[src/rtl/arashi_pkg.sv]
`default_nettype none
// +----------------------------------------------------------------------------+
// | Module      : arashi_pkg                                                   |
// | Description : Shared widths, helper functions and return-tag type for the  |
// |               arashi thread read path.                                     |
// | Revision    : 1.0                                                          |
// +----------------------------------------------------------------------------+
package arashi_pkg;

    function automatic int clog2(input int value);
        int r;
        r = 0;
        for (int i = 0; i < 31; i++) begin
            if ((1 << i) < value) begin
                r = i + 1;
            end
        end
        return r;
    endfunction

    function automatic int tid_w(input int thread_num);
        return clog2(thread_num);
    endfunction

    function automatic int off_w(input int mem_width, input int thread_num);
        return mem_width - clog2(thread_num);
    endfunction

    localparam int c_THREAD_NUM = 4;
    localparam int c_MEM_WIDTH  = 10;
    localparam int c_TID_W      = tid_w(c_THREAD_NUM);
    localparam int c_OFF_W      = off_w(c_MEM_WIDTH, c_THREAD_NUM);

    // Tag is sized for the largest supported thread count so one type serves every build.
    localparam int c_TID_MAX_W  = 4;

    typedef struct packed {
        logic                   vld;
        logic [c_TID_MAX_W-1:0] tid;
    } rtag_t;

endpackage
`default_nettype wire

[src/rtl/arashi_rr_arbiter.sv]
`default_nettype none
// +----------------------------------------------------------------------------+
// | Module      : arashi_rr_arbiter                                            |
// | Description : Round-robin arbiter, one-hot grant plus index; N must be a   |
// |               power of two (>= 2). Pointer moves past the winner on adv.   |
// | Revision    : 1.0                                                          |
// +----------------------------------------------------------------------------+
module arashi_rr_arbiter
    import arashi_pkg::*;
#(
    parameter  int N      = 4,
    localparam int c_ID_W = clog2(N)
) (
    input  logic              clk,
    input  logic              rst,
    input  logic [N-1:0]      req,
    input  logic              adv,
    output logic [N-1:0]      gnt,
    output logic [c_ID_W-1:0] gnt_id
);

    logic [c_ID_W-1:0] r_ptr;
    logic [c_ID_W-1:0] w_idx;
    logic [N-1:0]      w_gnt;
    logic [c_ID_W-1:0] w_id;

    // Scan from the farthest candidate back to r_ptr so the closest requester wins last.
    always_comb begin
        w_gnt = '0;
        w_id  = '0;
        w_idx = '0;
        for (int i = N - 1; i >= 0; i--) begin
            w_idx = r_ptr + c_ID_W'(i);
            if (req[w_idx]) begin
                w_gnt        = '0;
                w_gnt[w_idx] = 1'b1;
                w_id         = w_idx;
            end
        end
    end

    always_ff @(posedge clk or posedge rst) begin
        if (rst) begin
            r_ptr <= '0;
        end else if (adv && (|req)) begin
            r_ptr <= w_id + c_ID_W'(1);
        end
    end

    assign gnt    = w_gnt;
    assign gnt_id = w_id;

endmodule
`default_nettype wire

[src/rtl/arashi_reader.sv]
`default_nettype none
// +----------------------------------------------------------------------------+
// | Module      : arashi_reader                                                |
// | Description : Per-thread in-order reader: round-robin onto one memory read |
// |               port, data steered back to the requesting thread's lane.     |
// | Revision    : 1.0                                                          |
// +----------------------------------------------------------------------------+
module arashi_reader
    import arashi_pkg::*;
#(
    parameter int DATA_WIDTH = 32,
    parameter int MEM_WIDTH  = 10,
    parameter int THREAD_NUM = 4
) (
    input  logic                             clk,
    input  logic                             rst,
    input  logic [THREAD_NUM-1:0]            rd,
    input  logic [THREAD_NUM-1:0]            wr_cmt,
    output logic                             mem_ren,
    output logic [MEM_WIDTH-1:0]             mem_raddr,
    input  logic [DATA_WIDTH-1:0]            mem_rdata,
    output logic [DATA_WIDTH*THREAD_NUM-1:0] out,
    output logic [THREAD_NUM-1:0]            out_vld,
    output logic [THREAD_NUM-1:0]            empty,
    output logic [THREAD_NUM-1:0]            rd_err
);

    localparam int c_TID_W = tid_w(THREAD_NUM);
    localparam int c_OFF_W = off_w(MEM_WIDTH, THREAD_NUM);
    localparam int c_DEPTH = 1 << c_OFF_W;

    localparam logic [c_OFF_W:0]   c_CNT_FULL = (c_OFF_W + 1)'(c_DEPTH);
    localparam logic [c_OFF_W:0]   c_CNT_ONE  = (c_OFF_W + 1)'(1);
    localparam logic [c_OFF_W-1:0] c_PTR_ONE  = c_OFF_W'(1);

    if ((THREAD_NUM < 4) || (THREAD_NUM > 16) || ((THREAD_NUM & (THREAD_NUM - 1)) != 0)) begin : g_bad_thread_num
        $error("arashi_reader: THREAD_NUM must be a power of two in 4..16");
    end

    logic [c_OFF_W-1:0]              r_rptr    [THREAD_NUM];
    logic [c_OFF_W:0]                r_cnt     [THREAD_NUM];
    logic [c_OFF_W:0]                w_cnt_nxt [THREAD_NUM];
    logic [THREAD_NUM-1:0]           r_pend;
    logic [THREAD_NUM-1:0]           r_empty;
    logic [THREAD_NUM-1:0]           r_rd_err;
    logic [THREAD_NUM-1:0]           w_elig;
    logic [THREAD_NUM-1:0]           w_gnt;
    logic [c_TID_W-1:0]              w_gnt_id;
    logic                            w_any_gnt;

    logic                            r_mem_ren;
    logic [MEM_WIDTH-1:0]            r_mem_raddr;
    rtag_t                           r_tag1;
    rtag_t                           r_tag2;
    logic [DATA_WIDTH*THREAD_NUM-1:0] r_out;
    logic [THREAD_NUM-1:0]           r_out_vld;

    // Eligibility uses registered occupancy only; a same-cycle commit counts next cycle.
    always_comb begin
        w_elig = '0;
        for (int t = 0; t < THREAD_NUM; t++) begin
            w_elig[t] = r_pend[t] && (r_cnt[t] != '0);
        end
    end

    arashi_rr_arbiter #(
        .N (THREAD_NUM)
    ) u_arb (
        .clk    (clk),
        .rst    (rst),
        .req    (w_elig),
        .adv    (1'b1),
        .gnt    (w_gnt),
        .gnt_id (w_gnt_id)
    );

    assign w_any_gnt = |w_gnt;

    // Commit and grant together cancel; a commit into a full region is dropped.
    always_comb begin
        for (int t = 0; t < THREAD_NUM; t++) begin
            w_cnt_nxt[t] = r_cnt[t];
            if (wr_cmt[t] && !w_gnt[t]) begin
                if (r_cnt[t] != c_CNT_FULL) begin
                    w_cnt_nxt[t] = r_cnt[t] + c_CNT_ONE;
                end
            end else if (w_gnt[t] && !wr_cmt[t]) begin
                w_cnt_nxt[t] = r_cnt[t] - c_CNT_ONE;
            end
        end
    end

    always_ff @(posedge clk or posedge rst) begin
        if (rst) begin
            for (int t = 0; t < THREAD_NUM; t++) begin
                r_rptr[t] <= '0;
                r_cnt[t]  <= '0;
            end
            r_pend   <= '0;
            r_empty  <= '1;
            r_rd_err <= '0;
        end else begin
            for (int t = 0; t < THREAD_NUM; t++) begin
                r_cnt[t] <= w_cnt_nxt[t];
                if (w_gnt[t]) begin
                    r_rptr[t] <= r_rptr[t] + c_PTR_ONE;
                end
            end
            // A new request in the grant cycle re-arms pend instead of being dropped.
            r_pend   <= rd | (r_pend & ~w_gnt);
            r_rd_err <= rd & r_pend & ~w_gnt;
            for (int t = 0; t < THREAD_NUM; t++) begin
                r_empty[t] <= (w_cnt_nxt[t] == '0);
            end
        end
    end

    // Tag travels with mem_ren, then one more stage to line up with mem_rdata.
    always_ff @(posedge clk or posedge rst) begin
        if (rst) begin
            r_mem_ren   <= 1'b0;
            r_mem_raddr <= '0;
            r_tag1      <= '0;
            r_tag2      <= '0;
            r_out       <= '0;
            r_out_vld   <= '0;
        end else begin
            r_mem_ren <= w_any_gnt;
            if (w_any_gnt) begin
                r_mem_raddr <= {w_gnt_id, r_rptr[w_gnt_id]};
            end
            r_tag1.vld <= w_any_gnt;
            r_tag1.tid <= c_TID_MAX_W'(w_gnt_id);
            r_tag2     <= r_tag1;
            for (int t = 0; t < THREAD_NUM; t++) begin
                r_out_vld[t] <= r_tag2.vld && (r_tag2.tid == c_TID_MAX_W'(t));
                if (r_tag2.vld && (r_tag2.tid == c_TID_MAX_W'(t))) begin
                    r_out[t*DATA_WIDTH +: DATA_WIDTH] <= mem_rdata;
                end
            end
        end
    end

    assign mem_ren   = r_mem_ren;
    assign mem_raddr = r_mem_raddr;
    assign out       = r_out;
    assign out_vld   = r_out_vld;
    assign empty     = r_empty;
    assign rd_err    = r_rd_err;

endmodule
`default_nettype wire

[config.mk]
export PLATFORM = asap7
export DESIGN_NAME = arashi_reader
export DESIGN_NICKNAME = d
export VERILOG_FILES = /design/src/rtl/arashi_pkg.sv /design/src/rtl/arashi_rr_arbiter.sv /design/src/rtl/arashi_reader.sv
export SDC_FILE = /design/constraint.sdc
export NUM_CORES = 1
export LEC_CHECK = 0
export ABC_AREA = 0
export BUFFER_PORTS_ARGS = -buffer_cell BUFx4_ASAP7_75t_R
export CAP_MARGIN = 20
export CORE_MARGIN = 3
export CORE_UTILIZATION = 53
export CORNER = TC
export DETAILED_ROUTE_END_ITERATION = 7
export GPL_ROUTABILITY_DRIVEN = 1
export GPL_TIMING_DRIVEN = 0
export PLACE_DENSITY = 0.76
export SKIP_CTS_REPAIR_TIMING = 1
export SLEW_MARGIN = 10
export SYNTH_ARGS = -nofsm -noshare
export SYNTH_HDL_FRONTEND = slang
export SYNTH_SLANG_ARGS = --single-unit
[constraint.sdc]
# times in ps, capacitances in fF
create_clock -name clk -period 930 [get_ports clk]
set_clock_uncertainty 5 [all_clocks]
set_input_delay 139.5 -clock clk [delete_from_list [all_inputs] [get_ports clk]]
set_output_delay 139.5 -clock clk [all_outputs]
set_load 10 [all_outputs]
[asap7_excerpts/config.mk]
# Some lines of asap7/config.mk
# The design's config.mk overrides what is set with ?=.
export DONT_USE_CELLS          = *x1p*_ASAP7* *xp*_ASAP7*
export DONT_USE_CELLS          += SDF* ICG*
export PLACE_DENSITY ?= 0.60
export MIN_ROUTING_LAYER       ?= M2
export MIN_CLK_ROUTING_LAYER   ?= M4
export MAX_ROUTING_LAYER       ?= M7
[asap7_excerpts/tech.lef]
# Some lines of asap7/lef/asap7_tech_1x_201209.lef
LAYER M1
  TYPE ROUTING ;
  DIRECTION VERTICAL ;
  PITCH 0.036 ;
  WIDTH 0.018 ;
END M1
LAYER M2
  TYPE ROUTING ;
  DIRECTION HORIZONTAL ;
  WIDTH 0.018 ;
  PITCH 0.045 0.036 ;
END M2
LAYER M3
  TYPE ROUTING ;
  DIRECTION VERTICAL ;
  PITCH 0.036 ;
  WIDTH 0.018 ;
END M3
LAYER M4
  TYPE ROUTING ;
  DIRECTION HORIZONTAL ;
  PITCH 0.048 ;
  WIDTH 0.024 ;
END M4
LAYER M5
  TYPE ROUTING ;
  DIRECTION VERTICAL ;
  PITCH 0.048 ;
  WIDTH 0.024 ;
END M5
LAYER M6
  TYPE ROUTING ;
  DIRECTION HORIZONTAL ;
  PITCH 0.064 ;
  WIDTH 0.032 ;
END M6
LAYER M7
  TYPE ROUTING ;
  DIRECTION VERTICAL ;
  PITCH 0.064 ;
  WIDTH 0.032 ;
  TYPE ROUTING ;
  DIRECTION VERTICAL ;
END M7
# Some lines of asap7/lef/asap7sc7p5t_28_R_1x_220121a.lef
SITE asap7sc7p5t
  CLASS CORE ;
  SIZE 0.054 BY 0.270 ;
END asap7sc7p5t
[asap7_excerpts/setRC.tcl]
# Some lines of asap7/setRC.tcl
# Resistance in kohm and capacitance in fF, per um of wire. Final timing uses extracted values instead.
set_layer_rc -layer M2 -resistance 4.62311E-02 -capacitance 1.84542E-01
set_layer_rc -layer M3 -resistance 3.63251E-02 -capacitance 1.53955E-01
set_layer_rc -layer M4 -resistance 2.03083E-02 -capacitance 1.89434E-01
set_layer_rc -layer M5 -resistance 1.93005E-02 -capacitance 1.71593E-01
set_layer_rc -layer M6 -resistance 1.18619E-02 -capacitance 1.76146E-01
set_layer_rc -layer M7 -resistance 1.25311E-02 -capacitance 1.47030E-01
set_wire_rc -signal -resistance 3.23151E-02 -capacitance 1.73323E-01
set_wire_rc -clock -resistance 5.13971E-02 -capacitance 1.44549E-01
[asap7_excerpts/cells.lib]
/* An excerpt, not the whole library; the values are those that the flow read. Cells: for some kinds
   of gate, the type with the most instances after synthesis of the first run. Some cells of the
   worst setup path after synthesis of the first run are included. Some of that path's arcs have
   their delay table, with only the index points near the path's slews and loads. Of an arc's
   conditions, only those that set its delay on the path are kept. The other tables are samples, cut
   to their first index points. All files have the units and conditions of the first. Everything
   else is left out. */
/* asap7/lib/NLDM/asap7sc7p5t_AO_RVT_TT_nldm_211120.lib.gz */
library (asap7sc7p5t_AO_RVT_TT_nldm_211120) {
  delay_model : table_lookup;
  capacitive_load_unit (1,ff);
  leakage_power_unit : "1pW";
  time_unit : "1ps";
  voltage_unit : "1V";
  nom_temperature : 25;
  nom_voltage : 0.7;
  operating_conditions (PVT_0P7V_25C) {
    process : 1;
    temperature : 25;
    voltage : 0.7;
  }
  lu_table_template (delay_template_7x7_x1) {
    variable_1 : input_net_transition;
    variable_2 : total_output_net_capacitance;
  }
  cell (AO31x2_ASAP7_75t_R) {
    area : 0.23328;
    pin (Y) {
      direction : output;
      function : "(A1 * A2 * A3) + (B)";
      timing () {
        related_pin : "B";
        timing_sense : positive_unate;
        timing_type : combinational;
        when : "(A1 * A2 * !A3)";
        cell_rise (delay_template_7x7_x1) {
          index_1 ("10, 20, 40");
          index_2 ("1.44, 2.88, 5.76");
          values ( \
            "24.6817, 28.6435, 35.279", \
            "27.9571, 31.9577, 38.6684", \
            "34.2765, 38.3376, 45.0851" \
          );
        }
      }
    }
    pin (A1) {
      direction : input;
      capacitance : 1.10756;
    }
    pin (A2) {
      direction : input;
      capacitance : 1.03094;
    }
    pin (A3) {
      direction : input;
      capacitance : 1.02065;
    }
    pin (B) {
      direction : input;
      capacitance : 0.911775;
    }
  }
}
/* asap7/lib/NLDM/asap7sc7p5t_INVBUF_RVT_TT_nldm_220122.lib.gz */
library (asap7sc7p5t_INVBUF_RVT_TT_nldm_211120) {
  lu_table_template (delay_template_7x7_x1) {
    variable_1 : input_net_transition;
    variable_2 : total_output_net_capacitance;
  }
  cell (BUFx2_ASAP7_75t_R) {
    area : 0.0729;
    pin (Y) {
      direction : output;
      function : "A";
      timing () {
        related_pin : "A";
        timing_sense : positive_unate;
        timing_type : combinational;
        cell_fall (delay_template_7x7_x1) {
          index_1 ("20, 40");
          index_2 ("5.76, 11.52");
          values ( \
            "32.0155, 41.7962", \
            "38.7057, 48.4234" \
          );
        }
      }
    }
    pin (A) {
      direction : input;
      capacitance : 0.534279;
    }
  }
  cell (INVx1_ASAP7_75t_R) {
    area : 0.04374;
    leakage_power () {
      value : 51.1588;
    }
    pin (Y) {
      direction : output;
      function : "!A";
    }
    pin (A) {
      direction : input;
      capacitance : 0.619928;
    }
  }
}
/* asap7/lib/NLDM/asap7sc7p5t_OA_RVT_TT_nldm_211120.lib.gz */
library (asap7sc7p5t_OA_RVT_TT_nldm_211120) {
  cell (OA21x2_ASAP7_75t_R) {
    area : 0.10206;
    leakage_power () {
      value : 177.822;
    }
    pin (Y) {
      direction : output;
      function : "(A1 * B) + (A2 * B)";
    }
    pin (A1) {
      direction : input;
      capacitance : 0.554684;
    }
    pin (A2) {
      direction : input;
      capacitance : 0.584891;
    }
    pin (B) {
      direction : input;
      capacitance : 0.572654;
    }
  }
}
/* asap7/lib/NLDM/asap7sc7p5t_SEQ_RVT_TT_nldm_220123.lib */
library (asap7sc7p5t_SEQ_RVT_TT_nldm_220123) {
  lu_table_template (delay_template_7x7) {
    variable_1 : input_net_transition;
    variable_2 : total_output_net_capacitance;
  }
  power_lut_template (passive_power_template_7x1) {
    variable_1 : input_transition_time;
  }
  cell (DFFASRHQNx1_ASAP7_75t_R) {
    area : 0.37908;
    leakage_power () {
      value : 288.555;
    }
    pin (QN) {
      direction : output;
      function : "IQN";
      timing () {
        related_pin : "CLK";
        timing_sense : non_unate;
        timing_type : rising_edge;
        cell_rise (delay_template_7x7) {
          index_1 ("5, 10, 20");
          index_2 ("1.44, 2.88, 5.76, 11.52");
          values ( \
            "56.4726, 65.0016, 79.1087, 103.387", \
            "58.1956, 66.7304, 80.8384, 105.117", \
            "61.5683, 70.0939, 84.197, 108.496" \
          );
        }
      }
    }
    pin (CLK) {
      direction : input;
      capacitance : 0.462899;
      internal_power () {
        when : "(!D * !RESETN * !SETN * !QN)";
        rise_power (passive_power_template_7x1) {
          index_1 ("5, 10");
          values ( \
            "0.267014, 0.264108" \
          );
        }
      }
    }
    pin (D) {
      direction : input;
      capacitance : 0.561679;
    }
    pin (RESETN) {
      direction : input;
      capacitance : 0.73979;
    }
    pin (SETN) {
      direction : input;
      capacitance : 1.07945;
    }
    ff (IQN,IQNN) {
      clear : "!SETN";
      clocked_on : "CLK";
      next_state : "!D";
      preset : "!RESETN";
    }
  }
}
/* asap7/lib/NLDM/asap7sc7p5t_SIMPLE_RVT_TT_nldm_211120.lib.gz */
library (asap7sc7p5t_SIMPLE_RVT_TT_nldm_211120) {
  lu_table_template (delay_template_7x7_x1) {
    variable_1 : input_net_transition;
    variable_2 : total_output_net_capacitance;
  }
  cell (AND4x1_ASAP7_75t_R) {
    area : 0.10206;
    pin (Y) {
      direction : output;
      function : "(A * B * C * D)";
      timing () {
        related_pin : "A";
        timing_sense : positive_unate;
        timing_type : combinational;
        cell_rise (delay_template_7x7_x1) {
          index_1 ("40, 80, 160");
          index_2 ("0.72, 1.44");
          values ( \
            "35.3455, 39.5415", \
            "42.5399, 46.7576", \
            "53.2209, 57.5079" \
          );
        }
      }
    }
    pin (A) {
      direction : input;
      capacitance : 0.59462;
    }
    pin (B) {
      direction : input;
      capacitance : 0.552521;
    }
    pin (C) {
      direction : input;
      capacitance : 0.549304;
    }
    pin (D) {
      direction : input;
      capacitance : 0.567779;
    }
  }
  cell (OR2x2_ASAP7_75t_R) {
    area : 0.08748;
    leakage_power () {
      value : 150.186;
    }
    pin (Y) {
      direction : output;
      function : "(A) + (B)";
    }
    pin (A) {
      direction : input;
      capacitance : 0.506717;
    }
    pin (B) {
      direction : input;
      capacitance : 0.520764;
    }
  }
  cell (XOR2x2_ASAP7_75t_R) {
    area : 0.16038;
    pin (Y) {
      direction : output;
      function : "(A * !B) + (!A * B)";
      timing () {
        related_pin : "B";
        timing_sense : negative_unate;
        timing_type : combinational;
        when : "A";
        cell_rise (delay_template_7x7_x1) {
          index_1 ("5, 10, 20, 40");
          index_2 ("1.44, 2.88, 5.76");
          values ( \
            "32.5345, 36.3248, 42.84", \
            "34.2749, 38.0655, 44.5554", \
            "37.7394, 41.5295, 48.0387", \
            "43.6157, 47.4716, 53.9766" \
          );
        }
      }
    }
    pin (A) {
      direction : input;
      capacitance : 0.920837;
    }
    pin (B) {
      direction : input;
      capacitance : 0.972031;
    }
  }
}
The excerpt's cells in the synthesized netlist of the first run --
Cells by type:
- INVx1 | count 240, total area 10.498 um2
- DFFASRHQNx1 | count 230, total area 87.188 um2
- OR2x2 | count 137, total area 11.985 um2
- OA21x2 | count 135, total area 13.778 um2
- BUFx2 | count 39, total area 2.843 um2
- XOR2x2 | count 20, total area 3.208 um2
- AND4x1 | count 8, total area 0.816 um2
- AO31x2 | count 6, total area 1.400 um2
- other types (38) | count 334, total area 38.404 um2
- total | count 1149, total area 170.119 um2

Cell delays on the worst setup path before layout of the first run --
No wires, ideal clock.
Launch: kind register to register, clock arrival at the launching flip-flop 0.0 ps
Arcs:
- DFFASRHQNx1 | pins CLK -> QN, transitions rise -> rise, input transition 0.0 ps, output load 4.52 fF, arc delay 71.3 ps, output arrival 71.3 ps
- AND4x1 | pins A -> Y, transitions rise -> rise, input transition 52.9 ps, output load 1.20 fF, arc delay 40.5 ps, output arrival 111.8 ps
- BUFx6f | pins A -> Y, transitions rise -> rise, input transition 19.6 ps, output load 7.27 fF, arc delay 23.1 ps, output arrival 134.9 ps
- AO31x2 | pins A2 -> Y, transitions rise -> rise, input transition 15.1 ps, output load 5.93 fF, arc delay 33.8 ps, output arrival 168.7 ps
- AO31x2 | pins B -> Y, transitions rise -> rise, input transition 32.6 ps, output load 2.57 fF, arc delay 35.1 ps, output arrival 203.8 ps
- AOI211x1 | pins B -> Y, transitions rise -> fall, input transition 18.5 ps, output load 1.06 fF, arc delay 13.9 ps, output arrival 217.6 ps
- BUFx2 | pins A -> Y, transitions fall -> fall, input transition 28.2 ps, output load 6.15 fF, arc delay 35.4 ps, output arrival 253.1 ps
- AO32x1 | pins B1 -> Y, transitions fall -> fall, input transition 25.2 ps, output load 0.96 fF, arc delay 35.3 ps, output arrival 288.4 ps
- XOR2x2 | pins B -> Y, transitions fall -> rise, input transition 13.6 ps, output load 1.17 fF, arc delay 34.8 ps, output arrival 323.2 ps
- AND4x1 | pins B -> Y, transitions rise -> rise, input transition 11.6 ps, output load 0.57 fF, arc delay 28.5 ps, output arrival 351.7 ps
- AND4x1 | pins D -> Y, transitions rise -> rise, input transition 13.4 ps, output load 0.56 fF, arc delay 30.1 ps, output arrival 381.8 ps
At the end point: arrival time 381.8 ps, required time 902.8 ps, slack 521.0 ps

==> results of run 1 <==
[power groups by stage]
stage / clock network (uW) / logic [uW] / registers, uW
floorplan: 0 / 1020 / 581
finish: 250 / 1290 / 583
global route: 263 / 1340 / 591
CTS: 252 / 1290 / 583
detailed placement: 0 / 1290 / 590
global placement: 0 / 1280 / 590
[through the flow]
stage / hold slack, ps / area (um^2) / total power, uW / util [%]
6_report: 42.6 / 212 / 2120 / 67.5
5_1_grt: 43.5 / 212 / 2190 / 67.5
4_1_cts: 42.7 / 212 / 2130 / 67.5
3_5_place_dp: 42.1 / 204 / 1880 / 65.2
3_3_place_gp: 42.1 / 203 / 1870 / 64.9
2_1_floorplan: 41.6 / 180 / 1600 / -
[metal layers]
metal / up-vias / GRT usage, % / wire length [um]
M7: - / 0 / 0
M6: 0 / 0 / 0
M5: 2 / 1.64 / 137
M4: 126 / 2.63 / 475
M3: 754 / 16.1 / 1840
M2: 6533 / 19.0 / 1460
M1: 4327 / - / -
[sequential cells by signal, summed over array words and instances (netlist names)]
name / flops
r_tag2: 3
r_cnt: 36
out_vld: 4
r_rptr: 32
r_tag1: 3
mem_raddr: 10
u_arb.r_ptr: 2
empty: 4
rd_err: 4
out: 128
r_pend: 4
[worst max-delay path, cell delays in order (launching register included)]
cell and delay, ps:
DFFASRHQNx1 80, AND5x2 58, AO31x2 45, OAI22x1 23, OR3x2 52, OR5x1 56, OR2x2 32, OR3x1 32
XOR2x2 34
[synthesized netlist by cell type, types with 8 or more instances]
cell type	n	area [um^2]
OAI21x1	13	1.52
XOR2x2	20	3.21
OA21x2	135	13.8
BUFx6f	8	1.17
OR3x1	26	2.27
DFFASRHQNx1	230	87.2
AND4x1	8	0.816
AO32x1	13	1.52
OA31x2	11	2.41
OR2x2	137	12.0
OA211x2	18	2.10
AO21x1	27	2.36
BUFx2	39	2.84
XNOR2x2	31	4.97
NOR2x1	14	1.22
NAND2x1	39	3.41
INVx1	240	10.5
AND2x2	34	2.97
AND3x1	26	2.27
[path summary, 6_finish.rpt]
| check | endpoint | startpoint | cells past startpoint | slack [ps] |
|---|---|---|---|---|
| min in group asynchronous | mem_raddr[2] | rst | 2 | 47 |
| worst max register to register | r_rptr[23] | r_cnt[28] | 8 | 486 |
| max in group asynchronous | empty[1] | rst | 4 | 670 |
| worst min register to register | r_tag2[0] | r_tag1[0] | 1 | 43 |
| worst max-delay path | r_rptr[23] | r_cnt[28] | 8 | 486 |
| worst min-delay path | r_tag2[0] | r_tag1[0] | 1 | 43 |
[layout make-up]
type / count / area, um^2
fill: 1657 / 102
sequential: 230 / 87.2
multi-input combinational: 627 / 68.0
timing repair buffer: 193 / 20.4
inverter: 240 / 10.6
tie: 230 / 10.1
clock buffer: 49 / 7.42
buffer: 51 / 4.36
tap: 130 / 3.79
[logic make-up (layout without fill, tap and decap cells)]
kind of cell | after synthesis | in the layout | synth area share (%)
simple gates | 316 | 316 | 17.2
compound gates | 256 | 256 | 17.5
other cells | 1 | 230 | 0.0257
xor+xnor | 55 | 55 | 5.22
flops | 230 | 230 | 51.3
buf+inv | 291 | 533 | 8.73
==> impl_metrics.yaml, run 1 <==
global_route:
  grt_pass1_wl_um: 5960
  grt-ovfl-total: 0
  grt_max_degree: 92
  grt_usage_pct: 8.08
  first_global_vias: 10600
logic_synthesis:
  async_reset_ff_share_pct: 100
  syn_inst: 1149
  synth_area_per_cell_um2: 0.148
  synth_flop_cell: "DFFASRHQNx1"
  yosysWarnings: 1
  ys_ff_latch: 230
  ys_seq_area_share_pct: 51.3
  yosysUniqueCellTypes: 46
  synthesis.area_um2: 170
finish:
  synthToLayoutAreaGrowth_pct: 24.5
  fin_cells: 1750
  layout_commonest_cell: "INVx1"
  nets: 1643
  antenna_cells: 0
  most-common-layout-cells: "239 x INVx1, 230 x DFFASRHQNx1, 230 x TIEHIx1, 194 x BUFx4, 137 x OR2x2"
  drive_above_1_share_pct: 43.5
power_and_ir_drop:
  comb_power_share_pct: 60.7
  power.share.clock_pct: 11.8
  pwr_density_cell_nw_per_um2: 10000
  ir_drop_v: 0.00244
  swShare_pct: 44.5
  seq_power_share_pct: 27.5
  power.switching_uw: 944
  intPower_uw: 1180
  p_leak_uw: 0.156
cts:
  cts_max_level: 1
  clockBufferDepth: 3
  clkLatencyLatePin_ps: 100
  clock_sinks: 230
  cts_tree: "done"
  path_clk_slew_ps: 15
  cts_made_buffers: 28
  cts-root-buf: "BUFx4"
detailed_routing:
  via_per_inst: 6.71
  final_antenna_net_count: 0
  avgRoutedWirePerCell_um: 2.23
  vias: 11700
  drt_pass1_iterations: 6
  drc: 0
  wirelength_um: 3910
  drt_iter0_markers: 278
floorplanning:
  fp.dieW_um: 23.9
  core.rowCount: 65
  io_pins: 193
  die_h_um: 23.9
  core_area_um2: 314
  initial_core_util_pct: 54.2
  die-area_um2: 572
critical_path:
  endpoint_kind: "register"
  cp.required_ps: 1004
  worstPathArrival_ps: 518
  worstPathMaxFanout: 9
  worstSetupPathType: "register to register"
  startpoint_type: "register"
timing:
  finalHoldViolCount: 0
  setup_viol: 0
  relSlewSlack_pct: 34.1
  rsz0062_at_grt: "false"
  post-route-min-period_ps: 444
  fmax_mhz: 2250
  worst_slew_pin_slew_ps: 211
  fin_setup_tns_ps: 0
  layout_setup_ws_ps: 486
  drv_slew: 0
  fin_crit_sh_pct: 47.7
hold_path:
  hold_class: "register to register"
placed_design:
  place.detailed.hpwl_um: 3040
  routabilityCongestion: 0.564
  io_buffers: 191
  dp_slack_ps: 489
  dpl.cell_count: 1701
run_status:
  run_status: "finished, final reports clean"
job:
  cap_violations: 0
(Power assumes the default switching activity.)
==> run 2: changes to the inputs <==
--- a/config.mk
+++ b/config.mk
@@ -5,16 +5,16 @@
 export SDC_FILE = /design/constraint.sdc
 export NUM_CORES = 1
 export LEC_CHECK = 0
-export ABC_AREA = 0
+export ABC_AREA = 1
 export BUFFER_PORTS_ARGS = -buffer_cell BUFx4_ASAP7_75t_R
 export CAP_MARGIN = 20
 export CORE_MARGIN = 3
-export CORE_UTILIZATION = 53
+export CORE_UTILIZATION = 55
 export CORNER = TC
 export DETAILED_ROUTE_END_ITERATION = 7
 export GPL_ROUTABILITY_DRIVEN = 1
 export GPL_TIMING_DRIVEN = 0
-export PLACE_DENSITY = 0.76
+export PLACE_DENSITY = 0.75
 export SKIP_CTS_REPAIR_TIMING = 1
 export SLEW_MARGIN = 10
 export SYNTH_ARGS = -nofsm -noshare
==> constraint.sdc (replaced) <==
# times in ps, capacitances in fF
create_clock -name clk -period 440 [get_ports clk]
set_clock_uncertainty 5 [all_clocks]
set_input_delay 66 -clock clk [delete_from_list [all_inputs] [get_ports clk]]
set_output_delay 66 -clock clk [all_outputs]
set_load 10 [all_outputs]
==> run 2 against run 1 <==
Against the previous run: the flow now finishes with violations (setup timing); via count grew 9.4%; worst hold slack worse by 34 ps; area after synthesis rose by 5.7%; routed wire length increased by 5.3%; global-route usage fell by 0.11 points; register-to-register slack worse by 520 ps; final area is 12% higher; synthesized cell count increased by 13%; die area is 1.4% higher; first-iteration DRC count decreased by 24%; combinational power grew to 2.7 times the previous value; critical endpoint is now empty[3].
==> impl_metrics.yaml, run 2 <==
run_status:
  run_status: "finished, violations left"
  violations: "setup timing"
critical_path:
  r2r-start: "r_cnt[15]"
  startpoint: "r_cnt[15]"
  worstPathMaxFanout: 6
  worstSetupPathType: "register to register"
  r2r_end: "empty[3]"
  endpoint_kind: "register"
  worstPathArrival_ps: 551
  startpoint_type: "register"
  cp.required_ps: 513
  critPathCapture: "empty[3]"
  reg2reg_depth: 17
  regToRegSetupSlack_ps: -37
detailed_routing:
  vias: 12800
  wirelength_um: 4120
  drt_pass1_iterations: 3
  via_per_inst: 6.27
  drc: 0
  final_antenna_net_count: 0
  avgRoutedWirePerCell_um: 2.01
  drt_iter0_markers: 211
finish:
  postLayoutCellArea_um2: 237
  synthToLayoutAreaGrowth_pct: 32.0
  nets: 1942
  layout_commonest_cell: "INVx1"
  drive_above_1_share_pct: 31.4
  largest_register_ffs: 128
  fin_cells: 2049
  most-common-layout-cells: "249 x INVx1, 230 x DFFASRHQNx1, 230 x TIEHIx1, 199 x NOR2x1, 196 x BUFx4"
  antenna_cells: 0
global_route:
  grt_pass1_wl_um: 6090
  grt-ovfl-total: 0
  grt_max_degree: 93
  grt_usage_pct: 7.97
  first_global_vias: 11000
placed_design:
  routabilityCongestion: 0.571
  dpl_cell_area_um2: 214
  io_buffers: 192
  dp_slack_ps: -68.4
  dpl.cell_count: 1848
  place.detailed.hpwl_um: 3080
logic_synthesis:
  synth_flop_cell: "DFFASRHQNx1"
  ys_seq_area_share_pct: 48.5
  ys_ff_latch: 230
  synth_top_cell_area_share_pct: 48.5
  synthSimpleGateAreaFrac_pct: 21.1
  synthAdderAreaFrac_pct: 0
  yosys-top-cells-count: "257 x INVx1, 230 x DFFASRHQNx1, 201 x NOR2x1"
  yosys.area.top_type: "DFFASRHQNx1"
  syn_inst: 1293
  synth_comb_area_leader: "simple AND/OR/NAND/NOR gates"
  synth_xor_area_share_pct: 4.64
  synth_area_per_cell_um2: 0.139
  yosysWarnings: 1
  yosysUniqueCellTypes: 36
  async_reset_ff_share_pct: 100
  yosysMostFrequentCell: "INVx1"
  synth_compound_area_share_pct: 17.3
  synthTopCellsByArea: "DFFASRHQNx1 48%, NOR2x1 9.8%, AO21x1 8.8%"
  synthesis.area_um2: 180
floorplanning:
  die-area_um2: 580
  die_h_um: 24.1
  core.rowCount: 66
  initial_core_util_pct: 55.9
  io_pins: 193
  core_area_um2: 321
  fp.dieW_um: 24.1
timing:
  finalHoldViolCount: 0
  relSlewSlack_pct: 52.0
  worst_slew_pin_slew_ps: 154
  drv_slew: 0
  rsz0062_at_grt: "true"
  fin_crit_sh_pct: 108
  fmax_mhz: 2100
  post-route-min-period_ps: 477
  fin_setup_tns_ps: -628
  setup_viol: 39
  layout_setup_ws_ps: -37.3
power_and_ir_drop:
  p_leak_uw: 0.173
  power.share.clock_pct: 9.8
  comb_power_share_pct: 66.4
  power.switching_uw: 2490
  intPower_uw: 2710
  ir_drop_v: 0.00585
  total_power_uw: 5200
  swShare_pct: 47.9
  seq_power_share_pct: 23.8
  pwr_density_cell_nw_per_um2: 21900
cts:
  path_clk_slew_ps: 16
  cts_max_level: 1
  cts-root-buf: "BUFx4"
  clockBufferDepth: 3
  cts_made_buffers: 27
  clkLatencyLatePin_ps: 100
  clock_sinks: 230
  cts_tree: "done"
job:
  cap_violations: 0
hold_path:
  hold_class: "input pin to register"
-- run 2: cell types whose count changed after synthesis, moves of 29 or more --
| cell | before | now |
|---|---|---|
| AO21x1 | 27 | 180 |
| AOI21x1 | 7 | 45 |
| NAND2x1 | 39 | 75 |
| NOR2x1 | 14 | 201 |
| OA21x2 | 135 | 13 |
| OAI21x1 | 13 | 50 |
| OR2x2 | 137 | 0 |
| XOR2x2 | 20 | 49 |
-- run 2: worst max-delay path, stage by stage, from the launching register on --
cell,delay [ps]
DFFASRHQNx1,75
NAND2x1,30
NOR2x1,27
NAND3x1,25
AOI21x1,21
OAI21x1,28
NAND2x2,26
INVx5,15
NOR2x2,11
AOI21x1,35
NOR2x2,35
BUFx6f,29
AO21x1,23
NOR2x1,15
NAND2x1,16
NOR2x2,15
NAND2x2,11
NOR2x2,9
-- run 2: worst min-delay path by stage --
stage | from | to | slack (ps) | depth (start not counted)
2_1_floorplan | r_tag1[0] | r_tag2[0] | 42 | 1
3_3_place_gp | r_tag1[1] | r_tag2[1] | 42 | 1
3_5_place_dp | r_tag1[1] | r_tag2[1] | 42 | 1
4_1_cts | rd[1] | rd_err[1] | -19 | 2
5_1_grt | mem_rdata[14] | out[14] | 1 | 3
6_report | mem_rdata[20] | out[84] | 9 | 3
-- run 2: cell families after synthesis --
logic type                count (synthesis)
AOI/OAI and AO/OA                       309
xor gates and xnor gates                 52
buffers and inverters                   305
DFF                                     230
other                                     1
and+or+nand+nor                         396
-- run 2: final cells by class --
class / instances / area, um^2
Sequential cell: 230 / 87.2
Fill cell: 1672 / 84.0
Multi-Input combinational cell: 758 / 78.8
Timing Repair Buffer: 347 / 34.2
Inverter: 263 / 12.1
Tie cell: 230 / 10.1
Clock buffer: 44 / 6.85
Buffer: 42 / 4.16
Tap cell: 132 / 3.85
Clock inverter: 2 / 0.146
Timing Repair inverter: 1 / 0.0729
-- run 2: layer usage --
layer / share of wire [%] / vias up / global-route usage [%] / wire, um
M1: - / 4965 / - / -
M2: 35 / 6975 / 17.8 / 1450
M3: 49 / 781 / 16.1 / 2030
M4: 12 / 128 / 3.23 / 508
M5: 3.1 / 0 / 1.75 / 127
M6: 0 / 0 / 0 / 0
M7: 0 / - / 0 / 0
-- run 2: through the flow --
| stage | util [%] | hold slack (ps) |
|---|---|---|
| floorplan | - | 41.6 |
| global route | 73.9 | 1.42 |
| global placement | 66.4 | 42.0 |
| CTS | 68.9 | -18.8 |
| detailed placement | 66.7 | 42.5 |
| finish | 73.9 | 8.91 |
-- run 2: power by group through the flow --
| stage | registers [uW] | logic [uW] | clock network, uW |
|---|---|---|---|
| 3_3_place_gp | 1260 | 3000 | 0 |
| 5_1_grt | 1260 | 3590 | 534 |
| 2_1_floorplan | 1230 | 2440 | 0 |
| 4_1_cts | 1250 | 3040 | 512 |
| 6_report | 1240 | 3450 | 507 |
| 3_5_place_dp | 1260 | 3030 | 0 |
==> run 3: changes to the inputs <==
--- a/config.mk
+++ b/config.mk
@@ -19,4 +19,6 @@
 export SLEW_MARGIN = 10
 export SYNTH_ARGS = -nofsm -noshare
 export SYNTH_HDL_FRONTEND = slang
+export SYNTH_HIERARCHICAL = 1
+export SYNTH_MINIMUM_KEEP_SIZE = 0
 export SYNTH_SLANG_ARGS = --single-unit
==> run 3 against run 2 <==
Against the previous run: the run still ends with setup timing unresolved; critical path depth increased by 6; area after synthesis decreased by 2.5%; power increased by 1.2%; synthesized cell count decreased by 3.7%; register-to-register slack got worse by 42 ps; critical endpoint is now r_rptr[23]; core utilization increased by 1.7 points; via count decreased by 2.8%; sequential cell count unchanged; final cell count decreased by 1.1%.
==> impl_metrics.yaml, run 3 <==
run_status:
  run_status: "finished, violations left"
  violations: "setup timing"
logic_synthesis:
  synthTopCellsByArea: "DFFASRHQNx1 50%, NOR2x1 11%, AO21x1 8.9%"
  synthesis.area_um2: 175
  syn_inst: 1245
  yosysWarnings: 33
  ys_seq_area_share_pct: 49.8
  ys_ff_latch: 230
  synth_flop_cell: "DFFASRHQNx1"
  async_reset_ff_share_pct: 100
  yosysUniqueCellTypes: 37
  yosysMostFrequentCell: "INVx1"
  synth_area_per_cell_um2: 0.141
  synth_top_cell_area_share_pct: 49.8
  yosys-top-cells-count: "238 x INVx1, 230 x DFFASRHQNx1, 214 x NOR2x1"
  yosys.area.top_type: "DFFASRHQNx1"
timing:
  fin_crit_sh_pct: 118
  fmax_mhz: 1930
  rsz0062_at_grt: "true"
  worst_slew_pin_slew_ps: 133
  post-route-min-period_ps: 519
  relSlewSlack_pct: 58.5
  setup_viol: 71
  finalHoldViolCount: 0
  fin_hold_ws_ps: 6.10
  drv_slew: 0
  layout_setup_ws_ps: -79.5
critical_path:
  critPathTopFamily: "simple AND/OR/NAND/NOR gates"
  r2r-start: "r_cnt[18]"
  r2r_end: "r_rptr[23]"
  worstSetupPathType: "register to register"
  crit_top_cell: "NOR2x2"
  slowest_stage: "DFFASRHQNx1"
  path_cells: "BUFx6f, NAND2x2, INVx2, AND2x4, NAND2x2, NOR2x2, NOR2x2, INVx2, NOR2x1, NOR2x2, NOR2x2, NOR2x2, OA21x2, AND2x4, INVx4, OR2x2, NOR2x1, NAND2x1, NOR2x1, NAND2x1, NOR2x1, NAND2x1, XOR2x2"
  cpPeakStageDelay_ps: 61
  cp_num_buf_inv: 4
  worstPathArrival_ps: 595
  endpoint_kind: "register"
  regToRegSetupSlack_ps: -79
  cp.required_ps: 516
  worstPathMaxFanout: 5
  reg2reg_depth: 23
  startpoint_type: "register"
cts:
  cts-root-buf: "BUFx4"
  clkLatencyLatePin_ps: 100
  cts_made_buffers: 28
  clock_sinks: 230
  clockBufferDepth: 3
  cts_max_level: 1
  cts_tree: "done"
  path_clk_slew_ps: 16
finish:
  most-common-layout-cells: "231 x TIEHIx1, 230 x DFFASRHQNx1, 223 x INVx1, 201 x NOR2x1, 195 x BUFx4"
  layout_commonest_cell: "TIEHIx1"
  fill_cells: 1535
  synthToLayoutAreaGrowth_pct: 34.9
  multi_input_area_um2: 74.7
  drive_above_1_share_pct: 34.5
  nets: 1921
  largest_register_ffs: 128
  seq_area_um2: 87.2
  antenna_cells: 0
floorplanning:
  core.rowCount: 65
  io_pins: 193
  initial_core_util_pct: 56.0
  die_h_um: 23.8
  core_area_um2: 313
  die-area_um2: 569
  fp.dieW_um: 23.8
global_route:
  grt-ovfl-total: 0
  first_global_vias: 10600
  grt_usage_pct: 7.81
  grt_pass1_wl_um: 5760
  grt_max_degree: 70
detailed_routing:
  wl_m2_um: 1490
  avgRoutedWirePerCell_um: 2.02
  drt_iter0_markers: 208
  vias: 12500
  wirelength_um: 4090
  via_per_inst: 6.16
  wl_m3_um: 1960
  final_antenna_net_count: 0
  wl_m4_um: 477
  drc: 0
  drt_pass1_iterations: 4
power_and_ir_drop:
  p_leak_uw: 0.171
  ir_drop_v: 0.00614
  pwr_density_cell_nw_per_um2: 22300
hold_path:
  holdPathStages: 3
  min_from: "rd[1]"
  hold_class: "input pin to register"
  min_to: "rd_err[1]"
placed_design:
  routabilityCongestion: 0.577
  place.detailed.hpwl_um: 2940
  dp_slack_ps: -122
  io_buffers: 192
job:
  cap_violations: 0
==> run 3: tightest hold or removal path: stages <==
cell and delay (ps):
BUFx2 15, BUFx4 25, AND3x1 18
==> run 3: power by group <==
group	internal, uW	switching [uW]	total (uW)
sequential	1030	213	1240
combinational	1490	2020	3510
clock	296	217	513
total	2810	2450	5260
==> run 3: area by class of cell <==
| class | instances | share of cell area [%] |
|---|---|---|
| timing repair buffer | 375 | 15.6 |
| clock buffer | 47 | 2.96 |
| tie | 231 | 4.28 |
| buffer | 45 | 1.96 |
| clock inverter | 1 | 0.0308 |
| tap | 130 | 1.60 |
| multi-input combinational | 714 | 31.6 |
| sequential | 230 | 36.9 |
| inverter | 254 | 5.04 |
==> run 3: worst max-delay path by stage <==
| stage | slack [ps] | cells past startpoint | to | from |
|---|---|---|---|---|
| final | -79 | 23 | r_rptr[23] | r_cnt[18] |
| after floorplan | -80 | 22 | r_rptr[23] | r_cnt[19] |
| after CTS | -129 | 21 | r_rptr[23] | r_cnt[23] |
| after global placement | -118 | 21 | r_rptr[23] | r_cnt[23] |
| after detailed placement | -122 | 21 | r_rptr[23] | r_cnt[23] |
| after global routing | -97 | 23 | empty[1] | r_cnt[18] |
==> run 3: cell families (layout without fill, tap and decap cells) <==
family / after synthesis / after routing / share of synthesized area (%)
xor+xnor: 57 / 57 / 5.23
flops: 230 / 230 / 49.8
other cells: 2 / 231 / 0.0499
compound gates: 257 / 257 / 14.1
simple gates: 400 / 400 / 22.2
buf+inv: 299 / 722 / 8.67
==> run 3: per-layer routing <==
metal	part of all wire (%)	track usage, %
M5	4.0	2.12
M3	48	15.4
M6	0	0
M4	12	2.56
M2	36	18.0
M7	0	0
==> run 3: per-stage QoR <==
step	power [uW]	setup TNS [ps]	cell area [um^2]	instances	util, %
floorplan	3720	-1819	187	1474	-
global placement	4310	-4434	210	1796	67.1
detailed placement	4340	-4742	211	1799	67.6
CTS	4850	-5187	218	1847	69.8
global route	5440	-4092	236	2027	75.6
finish	5260	-2879	236	2027	75.6
